$ cat src/rtl/rgb_matrix_scan.sv
// rgb_matrix_scan: double-buffered 8x8 RGB frame store with row-multiplexed
// LED matrix drive and a blanking gap at the start of every row slot.
module rgb_matrix_scan #(
  parameter int ROW_DIV        = 6250,
  parameter int BLANK_CYCLES   = 16,
  parameter int ROW_ACTIVE_LOW = 0,
  parameter int COL_ACTIVE_LOW = 1
) (
  input  logic       clk,
  input  logic       rst,
  input  logic       wr_en,
  input  logic [2:0] wr_row,
  input  logic [7:0] wr_r,
  input  logic [7:0] wr_g,
  input  logic [7:0] wr_b,
  input  logic       swap_req,
  output logic       swap_pending,
  output logic       swap_done,
  output logic       frame_start,
  output logic [7:0] led_row,
  output logic [7:0] led_col_r,
  output logic [7:0] led_col_g,
  output logic [7:0] led_col_b
);

  localparam int CW = (ROW_DIV > 2) ? $clog2(ROW_DIV) : 1;
  localparam logic [CW-1:0] CNT_MAX = CW'(ROW_DIV - 1);
  localparam logic [CW-1:0] BLK_END = CW'(BLANK_CYCLES);
  localparam logic [7:0] ROW_OFF = (ROW_ACTIVE_LOW != 0) ? 8'hFF : 8'h00;
  localparam logic [7:0] COL_OFF = (COL_ACTIVE_LOW != 0) ? 8'hFF : 8'h00;

  logic [CW-1:0] cnt_q, cnt_d;
  logic [2:0]    row_q, row_d;
  logic          sel_q, sel_d;
  logic          pend_q, pend_d;
  logic          done_q, done_d;
  logic          fs_q, fs_d;
  logic [7:0]    lrow_q, lrow_d;
  logic [7:0]    lr_q, lr_d;
  logic [7:0]    lg_q, lg_d;
  logic [7:0]    lb_q, lb_d;
  logic [23:0]   fb_q [2][8];

  logic          slot_end;
  logic          swap;
  logic [23:0]   pix;

  always_comb begin
    slot_end = (cnt_q == CNT_MAX);
    swap     = slot_end && (row_q == 3'd7) && pend_q;
    cnt_d    = slot_end ? '0 : cnt_q + 1'b1;
    row_d    = slot_end ? row_q + 3'd1 : row_q;
    sel_d    = sel_q ^ swap;
    // a request on the swap edge itself arms the next swap
    pend_d   = swap ? swap_req : (pend_q | swap_req);
    done_d   = swap;
    fs_d     = (cnt_q == '0) && (row_q == 3'd0);
    pix      = fb_q[sel_q][row_q];
    lrow_d   = ROW_OFF;
    lr_d     = COL_OFF;
    lg_d     = COL_OFF;
    lb_d     = COL_OFF;
    if (cnt_q >= BLK_END) begin
      lrow_d = (8'd1 << row_q) ^ ROW_OFF;
      lr_d   = pix[23:16] ^ COL_OFF;
      lg_d   = pix[15:8] ^ COL_OFF;
      lb_d   = pix[7:0] ^ COL_OFF;
    end
  end

  always_ff @(posedge clk) begin
    if (!rst) begin
      cnt_q  <= '0;
      row_q  <= '0;
      sel_q  <= 1'b0;
      pend_q <= 1'b0;
      done_q <= 1'b0;
      fs_q   <= 1'b0;
      lrow_q <= ROW_OFF;
      lr_q   <= COL_OFF;
      lg_q   <= COL_OFF;
      lb_q   <= COL_OFF;
      for (int i = 0; i < 8; i++) begin
        fb_q[0][i] <= '0;
        fb_q[1][i] <= '0;
      end
    end else begin
      cnt_q  <= cnt_d;
      row_q  <= row_d;
      sel_q  <= sel_d;
      pend_q <= pend_d;
      done_q <= done_d;
      fs_q   <= fs_d;
      lrow_q <= lrow_d;
      lr_q   <= lr_d;
      lg_q   <= lg_d;
      lb_q   <= lb_d;
      // pre-edge back buffer; on a swap edge that is the new front
      if (wr_en) fb_q[~sel_q][wr_row] <= {wr_r, wr_g, wr_b};
    end
  end

  assign swap_pending = pend_q;
  assign swap_done    = done_q;
  assign frame_start  = fs_q;
  assign led_row      = lrow_q;
  assign led_col_r    = lr_q;
  assign led_col_g    = lg_q;
  assign led_col_b    = lb_q;

endmodule

$ cat config.mk
export PLATFORM = asap7
export DESIGN_NAME = rgb_matrix_scan
export DESIGN_NICKNAME = d
export VERILOG_FILES = /design/src/rtl/rgb_matrix_scan.sv
export SDC_FILE = /design/constraint.sdc
export NUM_CORES = 1
export LEC_CHECK = 0
export BUFFER_PORTS_ARGS = -buffer_cell BUFx2_ASAP7_75t_R
export CORE_UTILIZATION = 40
export CORNER = TC
export CTS_CLUSTER_DIAMETER = 15
export DETAILED_ROUTE_END_ITERATION = 7
export PLACE_DENSITY_LB_ADDON = 0.25
export SLEW_MARGIN = 10
export SYNTH_ARGS = -nofsm -noshare
export SYNTH_HDL_FRONTEND = slang
export SYNTH_SLANG_ARGS = --single-unit
$ cat constraint.sdc
# times in ps, capacitances in fF
create_clock -name clk -period 430 [get_ports clk]
set_clock_uncertainty 5 [all_clocks]
set_input_delay 21.5 -clock clk [delete_from_list [all_inputs] [get_ports clk]]
set_output_delay 21.5 -clock clk [all_outputs]
set_load 2 [all_outputs]
==> run summary, run 1 <==
=====================================================================================
Total count of hold-check failures in the final report                              0
Startpoint-to-endpoint class of the critical path                          reg -> reg
Overflow left after global routing                                                  0
Arrival time of data at the critical path endpoint                             426 ps
Vias in the first global route                                                  18.9k
Number of nets in the layout                                                     2510
Wl on M2                                                                      2720 um
Nets in the synthesized netlist                                                  2489
Worst Tran Pin Value                                                           249 ps
TritonCTS clock tree                                                             done
Post-CTS Repair Setup Buffers                                                       0
Internal power component                                                      1710 uW
Total power per unit cell area                                           7110 nW/um^2
Static leakage                                                               0.320 uW
Clock buffer depth                                                                  3
Clk sinks                                                                         437
Setup repair after global routing missed its margin                                no
Core Area                                                                    717 um^2
Vias per std cell                                                                7.76
Total power                                                                   2190 uW
Part of the cycle the worst path needs                                          0.832
Cell area after synthesis                                                    290 um^2
Worst ir drop on vdd                                                        0.00463 V
Number of setup violations in the final report                                      0
Result of the run                                                        complete, no violations
Vertical die dimension                                                        28.9 um
Drt first pass iters                                                                4
Share of the yosys chip area belonging to registers                             0.440
Maximum number of pins on one net before global-route repair                      166
Wire length on M4                                                              633 um
Count of routing violations after the opening detailed-route iteration            684
Final cell count without fillers                                                 2744
Timing-limited maximum frequency                                             2.79 GHz
Number of gates resized after cts                                                   0
Number of levels in the clock H-tree                                                1
Detailed-route wire length per cell                                           2.67 um
Accumulated negative setup slack                                                 0 ps
Required time at the worst-slack endpoint                                      498 ps
Starting Density                                                                0.404
Synthesized instance count                                                       2458
I/O pin cnt                                                                        66
Total net switching power                                                      485 uW
Port-buffer cells                                                                  65
Global-route usage over all layers                                              0.103
Sequential power share                                                          0.561
First-pass GRT wire length                                                   10900 um
Proportion of layout cells with a drive suffix above 1                          0.162
Clock power frac                                                                0.397
Number of buffers inserted during clock tree synthesis                             24
Area growth from synthesis to layout                                            6.44%
Global placement routability congestion                                         0.569
M3 routed WL                                                                  3800 um
Critical path capture point type                                                 flop
Maximum fanout along the worst path                                                44
Synth Warn #                                                                        1
Wirelength, routed                                                            7330 um
Area enclosed by the die boundary                                            836 um^2
Via total after detailed routing                                                21.3k
Cell count after placement                                                       2610
Number of buffers inserted for hold repair after clock tree synthesis              90
Fin. max-slew vios                                                                  0
Clock-pin slew of the registers on the worst-case setup and hold paths          17 ps
Number of nets still failing antenna checks after routing                           0
Commonest non-fill, non-tap cells in the layout                          436 x AO21x1_ASAP7_75t_R, 435 x DFFHQNx1_ASAP7_75t_R, 427 x INVx1_ASAP7_75t_R
Worst hold-check path type                                                  in -> reg
Placement row count                                                                99
Final antenna diode count                                                           0
Synth Register Bits                                                               437
Setup crit start kind                                                            flop
Clock insertion delay at the later pin of the skew report                       97 ps
Time the final worst path needs with I/O delays and setup                      358 ps
Mean instance size in the synthesized netlist                              0.118 um^2
CTS root buf                                                             BUFx8_ASAP7_75t_R
Dpl hpwl                                                                      4300 um
Relative slew slack                                                             0.223
Post-Place Worst Slack                                                        90.9 ps
Count of distinct cell types in the synthesized netlist                            27
Combinational power share                                                       0.042
Max-cap violations                                                                  0
Min setup slack post-route                                                    72.1 ps
Fraction of power spent switching nets                                          0.221
Die X                                                                         28.9 um
Post-route DRC                                                                      0
Most frequent standard cell in the layout excluding fill and tap cells   AO21x1_ASAP7_75t_R
=====================================================================================
-- through the flow --
step	hold slack, ps	util	instance area [um^2]
after CTS	0.108	0.429	308
final	2.89	0.430	308
after global placement	53.5	0.407	292
after global routing	3.11	0.430	308
after floorplan	24.7	-	290
after detailed placement	54.1	0.407	292
-- power by group through the flow --
stage | registers, uW | logic, uW | clock network (uW)
2_1_floorplan | 1270 | 64.0 | 0
3_3_place_gp | 1270 | 78.4 | 0
3_5_place_dp | 1270 | 78.9 | 0
4_1_cts | 1230 | 91.6 | 875
5_1_grt | 1230 | 97.9 | 909
6_report | 1230 | 93.2 | 870
-- routing by layer --
layer,share of wire,global-route usage
M2,0.37,0.238
M3,0.52,0.226
M4,0.086,0.0150
M5,0.024,0.0171
M6,0.00027,0
M7,0,0
-- cell usage after synthesis --
cell type / number / share of area
DFFHQNx1_ASAP7_75t_R: 437 / 0.44
AO21x1_ASAP7_75t_R: 436 / 0.13
INVx1_ASAP7_75t_R: 428 / 0.065
AND3x1_ASAP7_75t_R: 399 / 0.12
BUFx2_ASAP7_75t_R: 206 / 0.052
NAND2x1_ASAP7_75t_R: 198 / 0.060
OA211x2_ASAP7_75t_R: 95 / 0.038
OR3x1_ASAP7_75t_R: 56 / 0.017
NOR2x1_ASAP7_75t_R: 46 / 0.014
AO32x1_ASAP7_75t_R: 38 / 0.015
AND2x2_ASAP7_75t_R: 33 / 0.010
AOI22x1_ASAP7_75t_R: 22 / 0.011
OA21x2_ASAP7_75t_R: 13 / 0.0046
AND4x1_ASAP7_75t_R: 9 / 0.0032
AO221x1_ASAP7_75t_R: 6 / 0.0030
AND5x1_ASAP7_75t_R: 5 / 0.0020
OAI21x1_ASAP7_75t_R: 5 / 0.0020
OR2x2_ASAP7_75t_R: 5 / 0.0015
OR4x1_ASAP7_75t_R: 4 / 0.0014
AO222x2_ASAP7_75t_R: 3 / 0.0018
OR5x1_ASAP7_75t_R: 3 / 0.0012
XNOR2x2_ASAP7_75t_R: 3 / 0.0017
XOR2x2_ASAP7_75t_R: 3 / 0.0017
NAND3x1_ASAP7_75t_R: 2 / 0.0011
AND2x4_ASAP7_75t_R: 1 / 0.00050
AO22x1_ASAP7_75t_R: 1 / 0.00045
BUFx3_ASAP7_75t_R: 1 / 0.00030
-- worst max-delay path: stages, from the launching register on --
cell and delay (ps):
DFFHQNx2_ASAP7_75t_R 81, BUFx3_ASAP7_75t_R 51, AND2x2_ASAP7_75t_R 44, BUFx10_ASAP7_75t_R 33
OA211x2_ASAP7_75t_R 53, OR3x1_ASAP7_75t_R 33, AOI22x1_ASAP7_75t_R 16
-- sequential cells by signal, summed over array words and instances, names as in the netlist, named ones only --
register and cells:
cnt_q 13, fb_q 384, frame_start 1, led_col_b 8, led_col_g 8, led_col_r 8
led_row 8, row_q 3, sel_q 1, swap_done 1, swap_pending 1
-- layout make-up --
type | instances | area (um^2)
Inverter | 428 | 18.8
Timing Repair Buffer | 202 | 16.8
Clock inverter | 3 | 0.219
Tap cell | 248 | 7.23
Fill cell | 3628 | 409
Multi-Input combinational cell | 1386 | 128
Sequential cell | 437 | 127
Clock buffer | 40 | 9.43
-- logic make-up after synthesis --
group           share of synthesized area
simple gates                        0.232
compound gates                      0.208
xor+xnor                          0.00332
flops                               0.440
buf+inv                             0.117
-- path summary, 6_finish.rpt --
kind	start	end	slack (ps)	cells after the start
setup / recovery	row_q[1]	led_col_g[4]	72	6
hold / removal	rst	led_col_r[7]	3	4
setup reg to reg	row_q[1]	led_col_g[4]	72	6
hold reg to reg	cnt_q[7]	cnt_q[7]	65	2
Note: power is estimated with default switching activity, not from simulation.
==> run 2: changes to the inputs <==
Settings changed: ABC_AREA from default to 1.
Clock period 430 ps to 320 ps, I/O delays scaled along.
==> run 2 against run 1 <==
Net effect:
- sequential cell count is the same
- fmax grew 16%
- synthesized cell count down 15%
- combinational power grew 75%
- via count down 8.8%
- critical path type unchanged
- largest power group unchanged
==> run summary, run 2 <==
=====================================================================================
Final cell count without fillers                                                 2468   was 2744
Area enclosed by the die boundary                                            844 um^2   was 836 um^2
Biggest cell delay along the critical path                                      78 ps   was 81 ps
Clock power frac                                                                0.395   was 0.397
Relative slew slack                                                             0.366   was 0.223
Vias per std cell                                                                7.87   was 7.76
Max-cap violations                                                                  0   unchanged
Dpl hpwl                                                                      4630 um   was 4300 um
Core Area                                                                    722 um^2   was 717 um^2
Number of nets still failing antenna checks after routing                           0   unchanged
Drt first pass iters                                                                4   unchanged
Global placement routability congestion                                         0.552   was 0.569
Detailed-route wire length per cell                                           2.96 um   was 2.67 um
I/O pin cnt                                                                        66   unchanged
Die X                                                                         29.1 um   was 28.9 um
Final antenna diode count                                                           0   unchanged
Mean instance size in the synthesized netlist                              0.140 um^2   was 0.118 um^2
Clock-pin slew of the registers on the worst-case setup and hold paths          22 ps   was 17 ps
Count of routing violations after the opening detailed-route iteration            330   was 684
Area growth from synthesis to layout                                            8.73%   was 6.44%
Cell count after placement                                                       2316   was 2610
Part of the cycle the worst path needs                                          0.963   was 0.832
Arrival time of data at the critical path endpoint                             390 ps   was 426 ps
Clock buffer depth                                                                  3   unchanged
Number of setup violations in the final report                                      0   unchanged
Primary flip-flop cell chosen by synthesis mapping                       DFFHQNx1_ASAP7_75t_R   unchanged
Overflow left after global routing                                                  0   unchanged
Ordered list of cells on the worst path                                  BUFx6f, BUFx10, AND2x2, OR3x1, NAND2x1, NOR2x1, NOR2x1, NOR2x2   was BUFx3, AND2x2, BUFx10, OA211x2, OR3x1, AOI22x1
Result of the run                                                        complete, no violations   unchanged
TritonCTS clock tree                                                             done   unchanged
Simple-gate portion of the synthesized area                                     0.231   was 0.232
Accumulated negative setup slack                                                 0 ps   unchanged
Final cell area excluding filler cells                                       318 um^2   was 308 um^2
Total power per unit cell area                                           9450 nW/um^2   was 7110 nW/um^2
Maximum fanout along the worst path                                                42   was 44
Leading cell types by total area after synthesis                         DFFHQNx1_ASAP7_75t_R 44%, OAI22x1_ASAP7_75t_R 11%, OAI21x1_ASAP7_75t_R 8.7%   was DFFHQNx1_ASAP7_75t_R 44%, AO21x1_ASAP7_75t_R 13%, AND3x1_ASAP7_75t_R 12%
Total count of hold-check failures in the final report                              0   unchanged
Setup repair after global routing missed its margin                                no   unchanged
Fraction of synthesized cell area in xor and xnor cells                       0.00110   was 0.00332
Area after DPL                                                               301 um^2   was 292 um^2
Synth Warn #                                                                        1   unchanged
Total net switching power                                                      709 uW   was 485 uW
Combinational power share                                                       0.054   was 0.042
Required time at the worst-slack endpoint                                      402 ps   was 498 ps
Internal power component                                                      2300 uW   was 1710 uW
Static leakage                                                               0.323 uW   was 0.320 uW
Clk sinks                                                                         437   unchanged
Wirelength, routed                                                            7310 um   was 7330 um
Cell family with the largest share of critical-path delay                simple AND/OR/NAND/NOR gates   was buffers and inverters
Registers with the highest flip-flop counts                              fb_q (384), cnt_q (13)   unchanged
Starting Density                                                                0.406   was 0.404
Setup crit start kind                                                            flop   unchanged
Maximum number of pins on one net before global-route repair                       48   was 166
Synthesized instance count                                                       2093   was 2458
Post-route DRC                                                                      0   unchanged
Port-buffer cells                                                                  65   unchanged
Number of buffers inserted during clock tree synthesis                             25   was 24
Timing-limited maximum frequency                                             3.25 GHz   was 2.79 GHz
Number of levels in the clock H-tree                                                1   unchanged
Most frequent standard cell in the layout excluding fill and tap cells   DFFHQNx1_ASAP7_75t_R   was AO21x1_ASAP7_75t_R
Cell area after synthesis                                                    293 um^2   was 290 um^2
Slowest library cell on the worst path                                   DFFHQNx3_ASAP7_75t_R   was DFFHQNx2_ASAP7_75t_R
Via total after detailed routing                                                19.4k   was 21.3k
Number of nets in the layout                                                     2233   was 2510
Placement row count                                                                99   unchanged
Worst Tran Pin Value                                                           203 ps   was 249 ps
Top register by number of flip-flops                                             fb_q   unchanged
Crit path buffers/inverters                                                         2   unchanged
Nets in the synthesized netlist                                                  2124   was 2489
Fin. max-slew vios                                                                  0   unchanged
Main combinational cell family by area after synthesis                   compound AO/OA/AOI/OAI gates   was simple AND/OR/NAND/NOR gates
First-pass GRT wire length                                                   10700 um   was 10900 um
Fraction of power spent switching nets                                          0.236   was 0.221
Adder-Cell Fraction of Synth Area                                                   0   unchanged
Compound-Gate Fraction of Synth Area                                            0.270   was 0.208
Total power                                                                   3010 uW   was 2190 uW
Biggest area consumer among synthesized cells                            DFFHQNx1_ASAP7_75t_R   unchanged
Top cells by instance count after synthesis                              437 x DFFHQNx1_ASAP7_75t_R, 229 x NAND2x1_ASAP7_75t_R, 225 x AND2x2_ASAP7_75t_R   was 437 x DFFHQNx1_ASAP7_75t_R, 436 x AO21x1_ASAP7_75t_R, 428 x INVx1_ASAP7_75t_R
Global-route usage over all layers                                              0.103   about the same
Most common cell in the synthesized netlist                              DFFHQNx1_ASAP7_75t_R   unchanged
Worst ir drop on vdd                                                        0.00700 V   was 0.00463 V
Top cell by count, worst path                                            NOR2x1_ASAP7_75t_R
Commonest non-fill, non-tap cells in the layout                          436 x DFFHQNx1_ASAP7_75t_R, 229 x NAND2x1_ASAP7_75t_R, 225 x AND2x2_ASAP7_75t_R   was 436 x AO21x1_ASAP7_75t_R, 435 x DFFHQNx1_ASAP7_75t_R, 427 x INVx1_ASAP7_75t_R
Synth Register Bits                                                               437   unchanged
Vias in the first global route                                                  17.3k   was 18.9k
Startpoint-to-endpoint class of the critical path                          reg -> reg   unchanged
Clock insertion delay at the later pin of the skew report                      102 ps   was 97 ps
Critical path capture point type                                                 flop   unchanged
Proportion of netlist area held by the largest area contributor                 0.435   was 0.440
Share of the yosys chip area belonging to registers                             0.435   was 0.440
Sequential power share                                                          0.550   was 0.561
CTS root buf                                                             BUFx8_ASAP7_75t_R   unchanged
Count of distinct cell types in the synthesized netlist                            30   was 27
Time the final worst path needs with I/O delays and setup                      308 ps   was 358 ps
Vertical die dimension                                                        29.1 um   was 28.9 um
Async set-reset flop share out of synthesis                                         0   unchanged
Fillcell total                                                                   3551   was 3628
Worst hold-check path type                                                  in -> reg   unchanged
Proportion of layout cells with a drive suffix above 1                          0.296   was 0.162
Number of gates resized after cts                                                   0   unchanged
Flip-flop count of the largest register after layout                              384   unchanged
=====================================================================================
==> run 2: cell count changes after synthesis, sizes merged, moves of 50 or more <==
| cell | before | now |
|---|---|---|
| AND2 | 34 | 226 |
| AND3 | 399 | 20 |
| AO21 | 436 | 111 |
| INV | 428 | 91 |
| NAND2 | 198 | 248 |
| NOR2 | 46 | 159 |
| OA211 | 95 | 0 |
| OAI21 | 5 | 219 |
| OAI22 | 0 | 211 |
==> run 2: final timing paths <==
check | from | to | slack, ps | cells after the start
max | flop | led_col_r[2] | 12 | 8
min | wr_g[7] | fb_q[1][15] | 3 | 5
max reg2reg | flop | led_col_r[2] | 12 | 8
min reg2reg | fb_q[0][20] | fb_q[0][20] | 45 | 1
==> run 2: worst register-to-register path, stage delays in order, from the launching register on <==
cell and delay, ps:
DFFHQNx3_ASAP7_75t_R 78, BUFx6f_ASAP7_75t_R 36, BUFx10_ASAP7_75t_R 38, AND2x2_ASAP7_75t_R 50, OR3x1_ASAP7_75t_R 30, NAND2x1_ASAP7_75t_R 15
NOR2x1_ASAP7_75t_R 14, NOR2x1_ASAP7_75t_R 17, NOR2x2_ASAP7_75t_R 14
==> run 2: metal layers <==
layer,GRT usage,up-vias,wire length (um)
M7,0,-,0
M6,0,2,2
M5,0.0160,6,159
M4,0.0158,97,523
M3,0.219,919,3670
M2,0.250,11200,2950
M1,-,7236,-
==> run 2: repair_timing <==
action,4_1_cts,5_1_grt
endpoints found under the hold margin,380,0
hold buffers,107,0
setup buffers,0,0
==> run 2: metrics by stage <==
step / hold slack [ps] / setup WS (ps) / utilization
floorplan: 21.9 / 45.6 / -
global placement: 38.5 / 33.8 / 0.417
detailed placement: 38.6 / 29.4 / 0.417
CTS: 0.372 / 24.3 / 0.441
global route: 1.53 / 4.44 / 0.441
finish: 3.14 / 11.9 / 0.441
==> run 2: cells by family (layout without fill, tap and decap cells) <==
group           Yosys count  count (layout)
xor+xnor                  2               2
flops                   437             437
compound gates          656             656
simple gates            732             732
buf+inv                 266             393
==> run 2: layout make-up <==
type | instances | area [um^2] | share of cell area
Clock buffer | 40 | 9.51 | 0.0299
Clock inverter | 5 | 0.437 | 0.00137
Inverter | 91 | 4.17 | 0.0131
Multi-Input combinational cell | 1390 | 147 | 0.462
Sequential cell | 437 | 127 | 0.400
Tap cell | 248 | 7.23 | 0.0227
Timing Repair Buffer | 257 | 22.5 | 0.0706
==> run 2: power groups by stage <==
stage / clock [uW] / sequential [uW] / combinational [uW]
floorplan: 0 / 1710 / 114
global placement: 0 / 1710 / 143
detailed placement: 0 / 1710 / 143
CTS: 1200 / 1660 / 163
global route: 1240 / 1650 / 169
finish: 1190 / 1660 / 163
==> run 3: changes to the inputs <==
Settings changed: CTS_BUF_LIST from default to BUFx8_ASAP7_75t_R.
==> run 3 against run 2 <==
Net effect:
- sequential share of layout area is 0.18 points lower
- combinational power about the same
- power increased by 5.2%
- final cell count rose by 0.85%
- clock power grew 13%
- register-to-register slack improved by 3 ps
- critical path depth did not move
- via count shrank 0.25%
- non-clock buffer count decreased by 30
- largest cell class unchanged
==> run summary, run 3 (same netlist as run 2, synthesis figures left out) <==
=====================================================================================
Biggest cell delay along the critical path                                      77 ps   was 78 ps
Number of nets in the layout                                                     2231   was 2233
Number of cells traversed by the worst register-to-register path                    8   unchanged
Number of setup violations in the final report                                      0   unchanged
Post-CTS Repair Setup Buffers                                                       0   unchanged
Accumulated negative setup slack                                                 0 ps   unchanged
Min setup slack post-route                                                    14.7 ps   was 11.9 ps
Overflow left after global routing                                                  0   unchanged
First-pass GRT wire length                                                   10800 um   was 10700 um
TritonCTS clock tree                                                             done   unchanged
Drt first pass iters                                                                3   was 4
Crit path buffers/inverters                                                         2   unchanged
Die X                                                                         29.1 um   unchanged
Setup repair after global routing missed its margin                                no   unchanged
I/O pin cnt                                                                        66   unchanged
Vias in the first global route                                                  17.5k   was 17.3k
Part of the cycle the worst path needs                                          0.954   was 0.963
Static leakage                                                               0.323 uW   about the same
Placement row count                                                                99   unchanged
Clk sinks                                                                         437   unchanged
Maximum number of pins on one net before global-route repair                       48   unchanged
Relative slew slack                                                             0.362   was 0.366
Final antenna diode count                                                           0   unchanged
Number of buffers inserted for hold repair after clock tree synthesis              77   was 107
Worst hold-check path type                                                  in -> reg   unchanged
Cell family with the largest share of critical-path delay                simple AND/OR/NAND/NOR gates   unchanged
Dpl hpwl                                                                      4630 um   unchanged
Number of buffers inserted during clock tree synthesis                             53   was 25
Clock-pin slew of the registers on the worst-case setup and hold paths          16 ps   was 22 ps
Top cell by count, worst path                                            NOR2x1_ASAP7_75t_R   unchanged
Storage element area                                                         127 um^2   unchanged
Worst ir drop on vdd                                                        0.00488 V   was 0.00700 V
Global-route usage over all layers                                              0.105   was 0.103
Most frequent standard cell in the layout excluding fill and tap cells   DFFHQNx1_ASAP7_75t_R   unchanged
Clock buffer depth                                                                  3   unchanged
Total count of hold-check failures in the final report                              0   unchanged
Number of gates resized after cts                                                   0   unchanged
Maximum fanout along the worst path                                                42   unchanged
Critical path depth in cells                                                        8   unchanged
Post-route DRC                                                                      0   unchanged
Max-cap violations                                                                  0   unchanged
Vertical die dimension                                                        29.1 um   unchanged
Number of nets still failing antenna checks after routing                           0   unchanged
Clock insertion delay at the later pin of the skew report                       90 ps   was 102 ps
Area enclosed by the die boundary                                            844 um^2   unchanged
Wirelength, routed                                                            7370 um   was 7310 um
Total area of multi-input combinational cells                                147 um^2   unchanged
Arrival time of data at the critical path endpoint                             382 ps   was 390 ps
Commonest non-fill, non-tap cells in the layout                          436 x DFFHQNx1_ASAP7_75t_R, 229 x NAND2x1_ASAP7_75t_R, 225 x AND2x2_ASAP7_75t_R   unchanged
Detailed-route wire length per cell                                           2.96 um   about the same
Starting Density                                                                0.406   unchanged
Proportion of layout cells with a drive suffix above 1                          0.294   was 0.296
Timing-limited maximum frequency                                             3.28 GHz   was 3.25 GHz
Port-buffer cells                                                                  65   unchanged
Worst Tran Pin Value                                                           204 ps   was 203 ps
Registers with the highest flip-flop counts                              fb_q (384), cnt_q (13)   unchanged
Total power per unit cell area                                           9900 nW/um^2   was 9450 nW/um^2
Core Area                                                                    722 um^2   unchanged
Flip-flop count of the largest register after layout                              384   unchanged
Slowest library cell on the worst path                                   DFFHQNx3_ASAP7_75t_R   unchanged
Via total after detailed routing                                                19.4k   about the same
Top register by number of flip-flops                                             fb_q   unchanged
Startpoint-to-endpoint class of the critical path                          reg -> reg   unchanged
CTS root buf                                                             BUFx8_ASAP7_75t_R   unchanged
Critical path capture point type                                                 flop   unchanged
Ordered list of cells on the worst path                                  BUFx6f, BUFx10, AND2x2, OR3x1, NAND2x1, NOR2x1, NOR2x1, NOR2x2   unchanged
Fin. max-slew vios                                                                  0   unchanged
Setup crit start kind                                                            flop   unchanged
Count of routing violations after the opening detailed-route iteration            308   was 330
Area growth from synthesis to layout                                            9.21%   was 8.73%
Global placement routability congestion                                         0.552   unchanged
Required time at the worst-slack endpoint                                      397 ps   was 402 ps
Fillcell total                                                                   3560   was 3551
Number of levels in the clock H-tree                                                2   was 1
Post-Place Worst Slack                                                        29.4 ps   unchanged
Result of the run                                                        complete, no violations   unchanged
Cell count of the worst hold path                                                   4   was 5
Vias per std cell                                                                7.78   was 7.87
Time the final worst path needs with I/O delays and setup                      305 ps   was 308 ps
=====================================================================================
[run 3: cell types whose count changed in the layout (fill, tap and decap cells not counted), sizes merged]
cell	previous run	this run
INV	96	117
[run 3: routing by layer]
metal  track usage  part of all wire  routed length (um)  up-vias
M1               -                 -                   -     7255
M2           0.252              0.41                3000    11100
M3           0.218              0.50                3660      911
M4          0.0180             0.071                 527      139
M5          0.0204             0.025                 184        2
M6               0                 0                   0        0
M7               0                 0                   0        -
[run 3: power breakdown]
group	leakage, uW	internal, uW	total, uW	switching [uW]
clock	0.0176	752	1340	593
sequential	0.0958	1650	1660	13.3
combinational	0.210	41.8	160	118
total	0.323	2440	3170	724
[run 3: layout make-up]
cell class,count,area share
well taps,248,0.0226
flip-flops and latches,437,0.399
clock inverters,26,0.00401
multi-input cells,1390,0.460
inverters,91,0.0130
clock buffers,70,0.0383
repair buffers,227,0.0635
[run 3: path summary, 6_finish.rpt]
kind | startpoint | endpoint | slack (ps)
worst max-delay path | flop | led_col_r[2] | 15
worst min-delay path | wr_g[6] | fb_q[0][110] | 3
worst max register to register | flop | led_col_r[2] | 15
worst min register to register | fb_q[1][149] | fb_q[1][149] | 45
[run 3: worst reg2reg max path: stages (launching register included)]
cell                  delay [ps]
DFFHQNx3_ASAP7_75t_R          77
BUFx6f_ASAP7_75t_R            36
BUFx10_ASAP7_75t_R            37
AND2x2_ASAP7_75t_R            53
OR3x1_ASAP7_75t_R             30
NAND2x1_ASAP7_75t_R           15
NOR2x1_ASAP7_75t_R            14
NOR2x1_ASAP7_75t_R            17
NOR2x2_ASAP7_75t_R            14
[run 3: metrics by stage]
stage                     hold WS (ps)  cells  area (um^2)  utilization  total power [uW]
final                             3.36   2489          320        0.443              3170
after global routing             0.406   2489          320        0.443              3230
after CTS                       0.0334   2489          320        0.443              3170
after detailed placement          38.6   2316          301        0.417              1860
after global placement            38.5   2316          301        0.417              1860
after floorplan                   21.9   2093          293            -              1830
